File: src/rtl/register_write_pkg.sv
// rtl/register_write_pkg.sv - shared encodings for the register write arbiter
// Purpose: FSM state encoding, grant encoding and default limits used by the
//          arbiter and its starvation counter.
// Ports:   none (package).
package register_write_pkg;

  // FSM state encoding kept as plain constants so the sweep/run split maps
  // directly onto a single flop.
  localparam logic [0:0] CLEAR = 1'b0;
  localparam logic [0:0] RUN   = 1'b1;

  typedef enum logic [1:0] {
    GRANT_NONE = 2'd0,
    GRANT_WB   = 2'd1,
    GRANT_MC   = 2'd2
  } grant_t;

  localparam int DEFAULT_STARVE_LIMIT = 4;
  localparam int STARVE_COUNT_WIDTH   = 4;

endpackage

File: src/rtl/register_write_arbiter_if.sv
// rtl/register_write_arbiter_if.sv - requester and register-file bus of the write arbiter
// Purpose: groups the WB and MC request handshakes and the register-file write
//          port into one bundle.
// Ports:   master - requester/register-file side (drives valid/address/data)
//          slave  - arbiter side (drives readys, write port and init_done)
interface register_write_arbiter_if #(
  parameter int REGISTER_SIZE = 32,
  parameter int ADDRESS_SIZE  = $clog2(REGISTER_SIZE)
);

  logic                     wb_valid;
  logic                     wb_ready;
  logic [ADDRESS_SIZE-1:0]  wb_address;
  logic [REGISTER_SIZE-1:0] wb_data;

  logic                     mc_valid;
  logic                     mc_ready;
  logic [ADDRESS_SIZE-1:0]  mc_address;
  logic [REGISTER_SIZE-1:0] mc_data;

  logic                     write_enable;
  logic [ADDRESS_SIZE-1:0]  write_address;
  logic [REGISTER_SIZE-1:0] write_data;
  logic                     init_done;

  modport master (
    output wb_valid, wb_address, wb_data,
    output mc_valid, mc_address, mc_data,
    input  wb_ready, mc_ready,
    input  write_enable, write_address, write_data, init_done
  );

  modport slave (
    input  wb_valid, wb_address, wb_data,
    input  mc_valid, mc_address, mc_data,
    output wb_ready, mc_ready,
    output write_enable, write_address, write_data, init_done
  );

endinterface

File: src/rtl/write_starvation_counter.sv
// rtl/write_starvation_counter.sv - saturating count of WB grants taken while MC waits
// Purpose: counts consecutive WB grants that overtook a waiting MC request and
//          flags when MC must be served next.
// Ports:   clk_i, rst_ni  - clock, asynchronous active-low reset
//          clear_i        - zero the count (MC granted or MC not waiting)
//          inc_i          - one more WB grant while MC waits
//          starved_o      - count has reached LIMIT
module write_starvation_counter
  import register_write_pkg::*;
#(
  parameter int LIMIT = DEFAULT_STARVE_LIMIT
) (
  input  logic clk_i,
  input  logic rst_ni,
  input  logic clear_i,
  input  logic inc_i,
  output logic starved_o
);

  localparam logic [STARVE_COUNT_WIDTH-1:0] LIMIT_L = STARVE_COUNT_WIDTH'(LIMIT);

  logic [STARVE_COUNT_WIDTH-1:0] count_q;
  logic [STARVE_COUNT_WIDTH-1:0] count_d;

  // Clear wins over increment; the count parks at LIMIT until MC is served.
  always_comb begin
    count_d = count_q;
    if (clear_i) begin
      count_d = '0;
    end else if (inc_i && (count_q != LIMIT_L)) begin
      count_d = count_q + 1'b1;
    end
  end

  always_ff @(posedge clk_i or negedge rst_ni) begin
    if (!rst_ni) begin
      count_q <= '0;
    end else begin
      count_q <= count_d;
    end
  end

  assign starved_o = (count_q == LIMIT_L);

endmodule

File: src/rtl/register_write_arbiter.sv
// rtl/register_write_arbiter.sv - clear sweep and WB/MC arbitration for the register-file write port
// Purpose: after reset writes zero to registers 1..REGISTER_SIZE-1, then shares
//          the single write port between WB (preferred) and MC, with a
//          starvation guard bounding MC wait.
// Ports:   system_clock    - rising-edge clock
//          system_reset_n  - asynchronous active-low reset
//          bus (slave)     - WB/MC handshakes, register-file write port, init_done
module register_write_arbiter
  import register_write_pkg::*;
#(
  parameter int REGISTER_SIZE = 32,
  parameter int ADDRESS_SIZE  = $clog2(REGISTER_SIZE),
  parameter int STARVE_LIMIT  = DEFAULT_STARVE_LIMIT
) (
  input logic                    system_clock,
  input logic                    system_reset_n,
  register_write_arbiter_if.slave bus
);

  localparam logic [ADDRESS_SIZE-1:0] FIRST_ADDR = ADDRESS_SIZE'(1);
  localparam logic [ADDRESS_SIZE-1:0] LAST_ADDR  = ADDRESS_SIZE'(REGISTER_SIZE - 1);

  logic [0:0]              state_q;
  logic [0:0]              state_d;
  logic [ADDRESS_SIZE-1:0] clear_ptr_q;
  logic [ADDRESS_SIZE-1:0] clear_ptr_d;

  grant_t                   grant;
  logic                     starved;
  logic                     wb_ready_c;
  logic                     mc_ready_c;
  logic                     write_enable_c;
  logic [ADDRESS_SIZE-1:0]  write_address_c;
  logic [REGISTER_SIZE-1:0] write_data_c;
  logic                     init_done_c;

  // Grant is only issued in RUN and outside reset; MC overtakes WB once the
  // starvation guard trips.
  always_comb begin
    grant = GRANT_NONE;
    if (system_reset_n && (state_q == RUN)) begin
      if (bus.mc_valid && (!bus.wb_valid || starved)) begin
        grant = GRANT_MC;
      end else if (bus.wb_valid) begin
        grant = GRANT_WB;
      end
    end
  end

  // Outputs are gated by reset directly so the port is quiet while reset is
  // held, even though CLEAR would otherwise drive a write.
  always_comb begin
    wb_ready_c      = 1'b0;
    mc_ready_c      = 1'b0;
    write_enable_c  = 1'b0;
    write_address_c = '0;
    write_data_c    = '0;
    init_done_c     = 1'b0;
    if (!system_reset_n) begin
      init_done_c = 1'b0;
    end else if (state_q == CLEAR) begin
      write_enable_c  = 1'b1;
      write_address_c = clear_ptr_q;
    end else begin
      init_done_c = 1'b1;
      case (grant)
        GRANT_WB: begin
          wb_ready_c      = 1'b1;
          write_address_c = bus.wb_address;
          write_data_c    = bus.wb_data;
          // Register 0 is hard-wired zero: accept the request, suppress the write.
          write_enable_c  = (bus.wb_address != '0);
        end
        GRANT_MC: begin
          mc_ready_c      = 1'b1;
          write_address_c = bus.mc_address;
          write_data_c    = bus.mc_data;
          write_enable_c  = (bus.mc_address != '0);
        end
        default: begin
          write_enable_c = 1'b0;
        end
      endcase
    end
  end

  always_comb begin
    state_d     = state_q;
    clear_ptr_d = clear_ptr_q;
    if (state_q == CLEAR) begin
      clear_ptr_d = clear_ptr_q + 1'b1;
      if (clear_ptr_q == LAST_ADDR) begin
        state_d = RUN;
      end
    end
  end

  always_ff @(posedge system_clock or negedge system_reset_n) begin
    if (!system_reset_n) begin
      state_q     <= CLEAR;
      clear_ptr_q <= FIRST_ADDR;
    end else begin
      state_q     <= state_d;
      clear_ptr_q <= clear_ptr_d;
    end
  end

  write_starvation_counter #(
    .LIMIT(STARVE_LIMIT)
  ) u_starve (
    .clk_i    (system_clock),
    .rst_ni   (system_reset_n),
    .clear_i  (!bus.mc_valid || (grant == GRANT_MC)),
    .inc_i    (grant == GRANT_WB),
    .starved_o(starved)
  );

  assign bus.wb_ready      = wb_ready_c;
  assign bus.mc_ready      = mc_ready_c;
  assign bus.write_enable  = write_enable_c;
  assign bus.write_address = write_address_c;
  assign bus.write_data    = write_data_c;
  assign bus.init_done     = init_done_c;

endmodule

File: src/flat_wrapper.sv
// flat-port wrapper written by rule: the top's interface ports become plain ports
module register_write_arbiter_flat import register_write_pkg::*;
#(
  parameter int REGISTER_SIZE = 32,
  parameter int ADDRESS_SIZE  = $clog2(REGISTER_SIZE),
  parameter int STARVE_LIMIT  = DEFAULT_STARVE_LIMIT
)
  (system_clock, system_reset_n, bus_wb_valid, bus_wb_address, bus_wb_data, bus_mc_valid, bus_mc_address, bus_mc_data, bus_wb_ready, bus_mc_ready, bus_write_enable, bus_write_address, bus_write_data, bus_init_done);
  register_write_arbiter_if #(.REGISTER_SIZE(REGISTER_SIZE), .ADDRESS_SIZE(ADDRESS_SIZE)) bus_i ();
  input logic system_clock;
  input logic system_reset_n;
  input wire logic [$bits(bus_i.wb_valid)-1:0] bus_wb_valid;
  input wire logic [$bits(bus_i.wb_address)-1:0] bus_wb_address;
  input wire logic [$bits(bus_i.wb_data)-1:0] bus_wb_data;
  input wire logic [$bits(bus_i.mc_valid)-1:0] bus_mc_valid;
  input wire logic [$bits(bus_i.mc_address)-1:0] bus_mc_address;
  input wire logic [$bits(bus_i.mc_data)-1:0] bus_mc_data;
  output wire logic [$bits(bus_i.wb_ready)-1:0] bus_wb_ready;
  output wire logic [$bits(bus_i.mc_ready)-1:0] bus_mc_ready;
  output wire logic [$bits(bus_i.write_enable)-1:0] bus_write_enable;
  output wire logic [$bits(bus_i.write_address)-1:0] bus_write_address;
  output wire logic [$bits(bus_i.write_data)-1:0] bus_write_data;
  output wire logic [$bits(bus_i.init_done)-1:0] bus_init_done;
  assign bus_i.wb_valid = bus_wb_valid;
  assign bus_i.wb_address = bus_wb_address;
  assign bus_i.wb_data = bus_wb_data;
  assign bus_i.mc_valid = bus_mc_valid;
  assign bus_i.mc_address = bus_mc_address;
  assign bus_i.mc_data = bus_mc_data;
  assign bus_wb_ready = bus_i.wb_ready;
  assign bus_mc_ready = bus_i.mc_ready;
  assign bus_write_enable = bus_i.write_enable;
  assign bus_write_address = bus_i.write_address;
  assign bus_write_data = bus_i.write_data;
  assign bus_init_done = bus_i.init_done;
  register_write_arbiter #(.REGISTER_SIZE(REGISTER_SIZE), .ADDRESS_SIZE(ADDRESS_SIZE), .STARVE_LIMIT(STARVE_LIMIT)) u_core (.system_clock(system_clock), .system_reset_n(system_reset_n), .bus(bus_i));
endmodule
File: config.mk
export PLATFORM = ihp-sg13g2
export DESIGN_NAME = register_write_arbiter_flat
export DESIGN_NICKNAME = d
export VERILOG_FILES = /design/src/rtl/register_write_pkg.sv /design/src/rtl/register_write_arbiter_if.sv /design/src/rtl/write_starvation_counter.sv /design/src/rtl/register_write_arbiter.sv /design/src/flat_wrapper.sv
export SDC_FILE = /design/constraint.sdc
export NUM_CORES = 1
export LEC_CHECK = 0
export BUFFER_PORTS_ARGS = -buffer_cell sg13g2_buf_1
export CORE_UTILIZATION = 40
export CTS_CLUSTER_SIZE = 6
export DETAILED_ROUTE_END_ITERATION = 10
export HOLD_SLACK_MARGIN = 0.15
export PLACE_DENSITY = 0.91
export SYNTH_ARGS = -nofsm -noshare
export SYNTH_HDL_FRONTEND = slang
export SYNTH_SLANG_ARGS = --single-unit
File: constraint.sdc
create_clock -name system_clock -period 1.2 [get_ports system_clock]
set_input_delay 0.18 -clock system_clock [delete_from_list [all_inputs] [get_ports system_clock]]
set_output_delay 0.18 -clock system_clock [all_outputs]
set_load 0.01 [all_outputs]
==> results.toml, run 1 <==
[outcome]
status = "finished with violations"
violations = "negative setup slack"

[global_route]
track_usage_pct = 8.96
grt_pass1_wl_um = 11500
grt_max_degree = 9
grt_pass1_vias = 1758
antenna_found_initial = 0
overflow = 0

[finish]
final_area_um2 = 3440
drive_gt1_share_pct = 20.7
final_nets = 423
regArea_um2 = 494
num_antenna_cells = 0
fillers = 249
synthToLayoutAreaGrowth_pct = 65.4
multi_input_area_um2 = 1230

[routing]
wl_um = 7870
drtAntennaViolNets = 0
post-route-drc-count = 0
via_per_inst = 5.37
wl_per_cell_um = 22.9
dr_total_vias = 1843
dr.pass1.iters = 4
drt_iter0_drc = 108

[power]
totalPowerFinal_mw = 0.894
p_leak_nw = 115
powerDensity_nw_per_um2 = 260
vdd_ir_drop_max_uv = 4120

[yosys]
netlist_area_um2 = 2080
yosysSeqAreaShare_pct = 23.5
synthCells = 193
synth_seq_cells = 10
synthFlopType = "dfrbpq_1"
yosys.area.top_type = "dfrbpq_1"
yosysWarnings = 1
ys_types = 27
yosysTopAreaCellShare_pct = 23.5
syn_avg_cell_area_um2 = 10.8
synthTopCellsByCount = "43 x o21ai_1, 42 x inv_1, 40 x nand3_1"
syn_nets = 271
yosysMostFrequentCell = "o21ai_1"
synthTopCellsByArea = "dfrbpq_1 24%, o21ai_1 19%, nand3_1 17%"

[clocking]
cts_max_level = 1
postCtsHoldBufs = 0
clkLatencyLatePin_ns = 0.17
clk_pin_slew_ns = 0.04
cts_sinks = 10
clockBufferDepth = 2
clock-root-buffer = "buf_4"
cts_tree = "built"
cts_buffers = 3

[timing]
max-slew-margin-rel_pct = 91.6
worst_pin_slew_ns = 0.211
hold_viol = 0
drv_fanout = 0
fmaxAchievable_ghz = 0.744
slew_viol_final = 0
whs_ns = 0.226
grt_setup_unrepaired = "yes"
fin_setup_tns_ns = -4.27
fin_crit_ns = 1.34
finalCritPeriodShare_pct = 112
setup_ws_ns = -0.144
setup_viol = 39
clock_skew_ns = 0.00590

[worst_setup_path]
worstSetupEndpointType = "primary output"
rr_startpoint = "u_core.state_q$_DFF_PN0_"
critPathMaxStageDelay_ns = 0.19
slowest_stage = "dfrbpq_2"
worstRegToRegCells = 5
cp.required_ns = 1.02
crit_fanout = 7
r2r-end = "u_core.clear_ptr_q[4]$_DFFE_PN0N_"
cp.arrival_ns = 1.16
path_delay_family = "buffers and inverters"
cp_cell_sequence = "nor2_2 > a21o_2 > nand3_1 > buf_8 > buf_8 > o21ai_1 > buf_2"
crit_top_cell = "buf_8"
ff2ff_setup_slack_ns = 0.27
worst-path-buf-inv = 3
critPathLaunchType = "flip-flop"
criticalPathCategory = "flip-flop to primary output"

[placement]
gp_congestion = 0.607
place_area_um2 = 3090
dpl.hpwl_um = 6380
pre_cts_slack_ns = -0.0689
portBuffers = 118

[hold_path]
holdPathStages = 2
min_from = "bus_mc_valid"
holdPathEnd = "u_core.u_starve.count_q[0]$_DFFE_PN0P_"
min_path_type = "input port to flip-flop"

[floorplan]
die_x_um = 107
dieArea_um2 = 11500
start_util_pct = 42.8
taps = 0
num_rows = 18
die_h_um = 107
core_area_um2 = 4870
io_pins = 119

[flow_run]
cap_viol_max_count = 0
-- layer usage --
| metal | vias up | global-route usage (%) | wire [um] |
|---|---|---|---|
| Metal3 | 75 | 12.8 | 3340 |
| Metal4 | 4 | 0.214 | 345 |
| Metal2 | 807 | 24.2 | 4160 |
| Metal5 | - | 0 | 21 |
| Metal1 | 957 | - | - |
-- layout make-up --
cell class,count,share of cell area (%)
clock buffer,3,1.27
inverter,42,6.69
multi-input combinational,129,35.6
sequential,10,14.3
timing repair buffer,159,42.1
-- flip-flops by register name (all words and copies together), names as in the netlist --
name / count
u_core.clear_ptr_q: 5
u_core.u_starve.count_q: 4
u_core.state_q: 1
-- report_power, final --
group	switching [mW]	internal (mW)
logic	0.143	0.143
registers	0.000895	0.444
clock network	0.0716	0.0917
total	0.215	0.678
-- layout by cell type (no fill, tap or decap) --
master	instances
a21o_2	1
a21oi_1	2
a221oi_1	1
a22oi_1	7
and2_1	7
and3_1	1
buf_1	98
buf_16	1
buf_2	48
buf_4	6
buf_8	9
dfrbpq_1	8
dfrbpq_2	2
inv_1	41
inv_2	1
nand2_1	4
nand2_2	1
nand2b_1	4
nand3_1	40
nand4_1	2
nor2_1	3
nor2_2	1
nor2b_1	2
nor2b_2	1
nor3_1	1
nor4_1	2
o21ai_1	43
or2_1	1
xnor2_1	4
xor2_1	1
-- cell families after synthesis --
kind of cell | share of synthesized area [%]
and+or+nand+nor | 30.8
AOI/OAI and AO/OA | 24.7
buffers and inverters | 17.5
DFF | 23.5
xor gates and xnor gates | 3.49
-- worst max path at each step --
stage / from / endpoint / slack, ns / depth (start not counted)
global placement: bus_wb_valid / bus_write_data[30] / 0.05 / 8
global route: u_core.u_starve.count_q[1]$_DFFE_PN0P_ / bus_write_data[15] / -0.26 / 7
CTS: u_core.u_starve.count_q[2]$_DFFE_PN0P_ / bus_write_data[2] / -0.12 / 7
detailed placement: system_reset_n / bus_write_data[3] / -0.07 / 8
floorplan: u_core.state_q$_DFF_PN0_ / bus_write_address[3] / 0.15 / 6
finish: u_core.u_starve.count_q[1]$_DFFE_PN0P_ / bus_write_data[22] / -0.14 / 7
-- stage by stage --
| step | std cells | util, % |
|---|---|---|
| floorplan | 193 | - |
| global placement | 330 | 63.2 |
| detailed placement | 332 | 63.5 |
| CTS | 340 | 67.3 |
| global route | 343 | 70.7 |
| finish | 343 | 70.7 |
-- timing repair --
item / CTS / global route
resized for setup: 45 / 20
setup endpoints to repair: 39 / 40
pin swaps: 4 / 9
setup buffers: 6 / 6
No activity file was read; power rests on OpenSTA's default activity.
==> run 2: changes to the inputs <==
- RECOVER_POWER: default -> 100
- SKIP_CTS_REPAIR_TIMING: default -> 1
==> run 2 against run 1 <==
  * Die area stayed put
  * Largest cell class unchanged
  * Critical endpoint is now bus_write_data[15]
  * The run still ends with negative setup slack unresolved
  * Global-route usage shrank 0.61 points
  * Routed wire length fell by 1.8%
  * Sequential cell count is the same
  * Critical path depth unchanged
  * Cell count is 1.2% higher
==> results.toml, run 2 (synthesized netlist as in run 1, its figures left out) <==
[worst_setup_path]
endpoint = "bus_write_data[15]"
cp.required_ns = 1.02
worstSetupStartpoint = "u_core.u_starve.count_q[2]$_DFFE_PN0P_"
ff2ff_setup_slack_ns = 0.22
slowest_stage = "dfrbpq_1"
crit_fanout = 8
cp_cell_sequence = "nor2b_2 > a21o_2 > nand3_1 > buf_2 > buf_8 > o21ai_1 > buf_1"
r2r-end = "u_core.u_starve.count_q[0]$_DFFE_PN0P_"
cp.arrival_ns = 1.18
critPathMaxStageDelay_ns = 0.18
worstSetupEndpointType = "primary output"
critPathLaunchType = "flip-flop"
rr_startpoint = "u_core.u_starve.count_q[3]$_DFFE_PN0P_"
criticalPathCategory = "flip-flop to primary output"
worstRegToRegCells = 8

[outcome]
status = "finished with violations"
violations = "negative setup slack"

[clocking]
clockBufferDepth = 2
cts_tree = "built"
clock-root-buffer = "buf_4"
cts_sinks = 10
clk_pin_slew_ns = 0.04
cts_buffers = 3
cts_max_level = 1
clkLatencyLatePin_ns = 0.17

[finish]
drive_gt1_share_pct = 16.7
final_cell_mix = "112 x buf_1, 43 x o21ai_1, 41 x inv_1, 41 x buf_2, 40 x nand3_1"
final_common_cell = "buf_1"
final_nets = 427
synthToLayoutAreaGrowth_pct = 62.6
largest_reg_flops = 5
num_antenna_cells = 0
reg_top3 = "u_core.clear_ptr_q x5, u_core.u_starve.count_q x4, u_core.state_q x1"
largest_register = "u_core.clear_ptr_q"
fillers = 265

[global_route]
track_usage_pct = 8.35
grt_max_degree = 9
overflow = 0
antenna_found_initial = 0
grt_pass1_wl_um = 10800
grt_pass1_vias = 1697

[floorplan]
start_util_pct = 42.8
taps = 0
core_area_um2 = 4870
die_h_um = 107
io_pins = 119
dieArea_um2 = 11500
num_rows = 18
die_x_um = 107

[routing]
wl_um = 7730
post-route-drc-count = 0
dr.pass1.iters = 4
wl_per_cell_um = 22.3
via_per_inst = 5.29
dr_total_vias = 1835
drt_iter0_drc = 81
drtAntennaViolNets = 0

[timing]
clock_skew_ns = 0.00637
hold_viol = 0
drv_fanout = 0
finalCritPeriodShare_pct = 113
grt_setup_unrepaired = "yes"
slew_viol_final = 0
worst_pin_slew_ns = 0.203
max-slew-margin-rel_pct = 91.9
setup_ws_ns = -0.161
whs_ns = 0.224
fmaxAchievable_ghz = 0.735
fin_crit_ns = 1.36
setup_viol = 39

[power]
p_leak_nw = 113
p_sw_mw = 0.212
totalPowerFinal_mw = 0.879
seqPwrFrac_pct = 50.6
internal-power_mw = 0.667
p_sw_share_pct = 24.1
pwr-share-clk_pct = 18.4
combPwrFrac_pct = 31.0
powerDensity_nw_per_um2 = 260
vdd_ir_drop_max_uv = 4100

[placement]
dpl.hpwl_um = 6380
portBuffers = 118
gp_congestion = 0.607

[hold_path]
min_path_type = "input port to flip-flop"

[flow_run]
cap_viol_max_count = 0
==> run 2: power by group through the flow <==
stage | Combinational (mW) | Sequential, mW | Clock [mW]
2_1_floorplan | 0.108 | 0.451 | 0
3_3_place_gp | 0.233 | 0.449 | 0
3_5_place_dp | 0.242 | 0.449 | 0
4_1_cts | 0.243 | 0.444 | 0.165
5_1_grt | 0.298 | 0.444 | 0.176
6_report | 0.273 | 0.444 | 0.162
==> run 2: per-stage QoR <==
stage	TNS, ns	util, %	worst slack [ns]	instance area (um2)	instances
2_1_floorplan	0	-	0.154	2080	193
3_3_place_gp	0	63.2	0.0450	3070	330
3_5_place_dp	-0.489	63.5	-0.0689	3090	332
4_1_cts	-5.34	64.4	-0.200	3130	335
5_1_grt	-8.75	69.5	-0.289	3380	347
6_report	-4.47	69.5	-0.161	3380	347
==> run 2: worst max-delay path, delay by kind of cell, from the launching register on <==
family | cells | cell delay (ns)
AOI/OAI and AO/OA | 2 | 0.24
buffers and inverters | 3 | 0.35
DFF | 1 | 0.18
and+or+nand+nor | 2 | 0.25
==> run 2: how the worst min path moves through the flow <==
stage,startpoint,to,slack (ns),cells past startpoint
detailed placement,u_core.clear_ptr_q[0]$_DFFE_PN1N_,u_core.clear_ptr_q[0]$_DFFE_PN1N_,0.29,1
global placement,u_core.clear_ptr_q[0]$_DFFE_PN1N_,u_core.clear_ptr_q[0]$_DFFE_PN1N_,0.28,1
CTS,bus_mc_valid,u_core.u_starve.count_q[0]$_DFFE_PN0P_,0.22,2
finish,bus_mc_valid,u_core.u_starve.count_q[0]$_DFFE_PN0P_,0.22,2
floorplan,bus_mc_valid,u_core.u_starve.count_q[0]$_DFFE_PN0P_,0.27,1
global route,bus_mc_valid,u_core.u_starve.count_q[0]$_DFFE_PN0P_,0.23,2
==> run 2: final cells by class <==
| type | count | area (um2) | share of cell area, % |
|---|---|---|---|
| multi-input combinational | 129 | 1220 | 36.1 |
| clock buffer | 3 | 43.5 | 1.29 |
| sequential | 10 | 490 | 14.5 |
| timing repair buffer | 163 | 1400 | 41.3 |
| inverter | 42 | 230 | 6.81 |
==> run 2: routing by layer <==
layer / GRT usage (%) / routed length [um] / vias up
Metal2: 21.8 / 4160 / 817
Metal1: - / - / 965
Metal5: 0 / 0 / -
Metal3: 12.6 / 3310 / 53
Metal4: 0.214 / 261 / 0
==> run 3: changes to the inputs <==
- SKIP_LAST_GASP: default -> 1
==> run 3 against run 2 <==
  * The run still ends with negative setup slack unresolved
  * Worst setup slack better by 0.0078 ns
  * Routed wire length shrank 0.56%
  * Sequential share of layout area is 0.086 points higher
  * Worst hold slack improved by 0.0056 ns
  * Cell count stayed put
  * Sequential power is essentially flat
  * Total power down 0.69%
  * Clock skew fell by 0.0018 ns
  * Largest cell class unchanged
  * Largest power group unchanged
  * Highest routed layer is now Metal5
==> results.toml, run 3 (synthesized netlist as in run 1, its figures left out) <==
[routing]
wl_um = 7690
wl_per_cell_um = 22.1
via_per_inst = 5.31
metal4WireLength_um = 309
drtAntennaViolNets = 0
post-route-drc-count = 0
wl_metal2_um = 4090
drt_iter0_drc = 98
dr.pass1.iters = 4
dr_total_vias = 1844
metal3_length_um = 3280

[power]
internal-power_mw = 0.664
combPwrFrac_pct = 30.8
powerDensity_nw_per_um2 = 259
p_sw_mw = 0.208
p_leak_nw = 114
seqPwrFrac_pct = 50.9
pwr-share-clk_pct = 18.2
p_sw_share_pct = 23.9
vdd_ir_drop_max_uv = 2620

[flow_run]
cap_viol_max_count = 0

[outcome]
status = "finished with violations"
violations = "negative setup slack"

[floorplan]
start_util_pct = 42.8
core_area_um2 = 4870
taps = 0
die_h_um = 107
num_rows = 18
dieArea_um2 = 11500
io_pins = 119
die_x_um = 107

[global_route]
grt_max_degree = 9
antenna_found_initial = 0
track_usage_pct = 8.35
grt_pass1_wl_um = 10800
overflow = 0
grt_pass1_vias = 1697

[clocking]
cts_buffers = 3
clock-root-buffer = "buf_4"
clkLatencyLatePin_ns = 0.17
clk_pin_slew_ns = 0.04
clockBufferDepth = 2
cts_sinks = 10
cts_tree = "built"
cts_max_level = 1

[timing]
slew_viol_final = 0
setup_viol = 39
grt_setup_unrepaired = "yes"
fmaxAchievable_ghz = 0.739
setup_ws_ns = -0.154
clock_skew_ns = 0.00459
max-slew-margin-rel_pct = 91.9
drv_fanout = 0
finalCritPeriodShare_pct = 113
hold_viol = 0
fin_crit_ns = 1.35
whs_ns = 0.230
worst_pin_slew_ns = 0.203

[worst_setup_path]
cp_cell_sequence = "nor2b_2 > a21o_2 > nand3_1 > buf_4 > buf_4 > o21ai_1 > buf_1"
endpoint = "bus_write_data[18]"
r2r-end = "u_core.u_starve.count_q[0]$_DFFE_PN0P_"
worstSetupStartpoint = "u_core.u_starve.count_q[2]$_DFFE_PN0P_"
crit_fanout = 8
crit_top_cell = "buf_4"
critPathMaxStageDelay_ns = 0.18
critPathLaunchType = "flip-flop"
cp.arrival_ns = 1.17
worstRegToRegCells = 8
ff2ff_setup_slack_ns = 0.23
slowest_stage = "dfrbpq_1"
criticalPathCategory = "flip-flop to primary output"
cp.required_ns = 1.02
rr_startpoint = "u_core.u_starve.count_q[3]$_DFFE_PN0P_"
worstSetupEndpointType = "primary output"

[placement]
gp_congestion = 0.607
dpl.hpwl_um = 6380
place_area_um2 = 3090
portBuffers = 118
dp.cells = 332

[finish]
drive_gt1_share_pct = 15.9
synthToLayoutAreaGrowth_pct = 61.6
largest_reg_flops = 5
final_common_cell = "buf_1"
final_cell_mix = "115 x buf_1, 43 x o21ai_1, 41 x inv_1"
num_antenna_cells = 0
largest_register = "u_core.clear_ptr_q"
instances_no_fill = 347
fillers = 265
reg_top3 = "u_core.clear_ptr_q x5, u_core.u_starve.count_q x4, u_core.state_q x1"
final_nets = 427
final_area_um2 = 3360

[hold_path]
min_path_type = "input port to flip-flop"
## run 3: changes by cell type in the layout (fill, tap and decap cells not counted)
cell   before  now
buf_1     112  115
buf_2      41   39
buf_8       4    3
## run 3: worst min path at each step
stage                                      startpoint                                      to  depth (start not counted)
global route                             bus_mc_valid  u_core.u_starve.count_q[0]$_DFFE_PN0P_                          2
finish                                   bus_mc_valid  u_core.u_starve.count_q[0]$_DFFE_PN0P_                          2
floorplan                                bus_mc_valid  u_core.u_starve.count_q[0]$_DFFE_PN0P_                          1
global placement    u_core.clear_ptr_q[0]$_DFFE_PN1N_       u_core.clear_ptr_q[0]$_DFFE_PN1N_                          1
CTS                                      bus_mc_valid  u_core.u_starve.count_q[0]$_DFFE_PN0P_                          2
detailed placement  u_core.clear_ptr_q[0]$_DFFE_PN1N_       u_core.clear_ptr_q[0]$_DFFE_PN1N_                          1
## run 3: layout make-up
cell class	count	area, um2	share of cell area, %
repair buffers	163	1380	40.9
clock buffers	3	43.5	1.29
inverters	42	230	6.85
flip-flops and latches	10	490	14.6
multi-input cells	129	1220	36.4
## run 3: metrics by stage
| stage | power (mW) | worst slack [ns] | util [%] | TNS, ns |
|---|---|---|---|---|
| 3_3_place_gp | 0.682 | 0.0450 | 63.2 | 0 |
| 2_1_floorplan | 0.559 | 0.154 | - | 0 |
| 4_1_cts | 0.852 | -0.200 | 64.4 | -5.34 |
| 5_1_grt | 0.914 | -0.285 | 69.1 | -8.73 |
| 3_5_place_dp | 0.691 | -0.0689 | 63.5 | -0.489 |
| 6_report | 0.872 | -0.154 | 69.1 | -4.18 |
## run 3: per-layer routing
metal / vias to the layer above / global-route usage (%) / part of all wire [%]
Metal5: - / 0 / 0.039
Metal4: 2 / 0.214 / 4.0
Metal3: 69 / 12.6 / 43
Metal2: 807 / 21.8 / 53
Metal1: 966 / - / -
## run 3: power by group through the flow
stage	registers [mW]	clock network, mW	logic [mW]
after CTS	0.444	0.165	0.243
after global placement	0.449	0	0.233
after global routing	0.444	0.176	0.294
after detailed placement	0.449	0	0.242
after floorplan	0.451	0	0.108
final	0.444	0.159	0.269
## run 3: worst max-delay path, delay by kind of cell, from the launching register on
kind                   cells  cell delay [ns]
and+or+nand+nor            2             0.24
AOI/OAI and AO/OA          2             0.23
DFF                        1             0.18
buffers and inverters      3             0.35
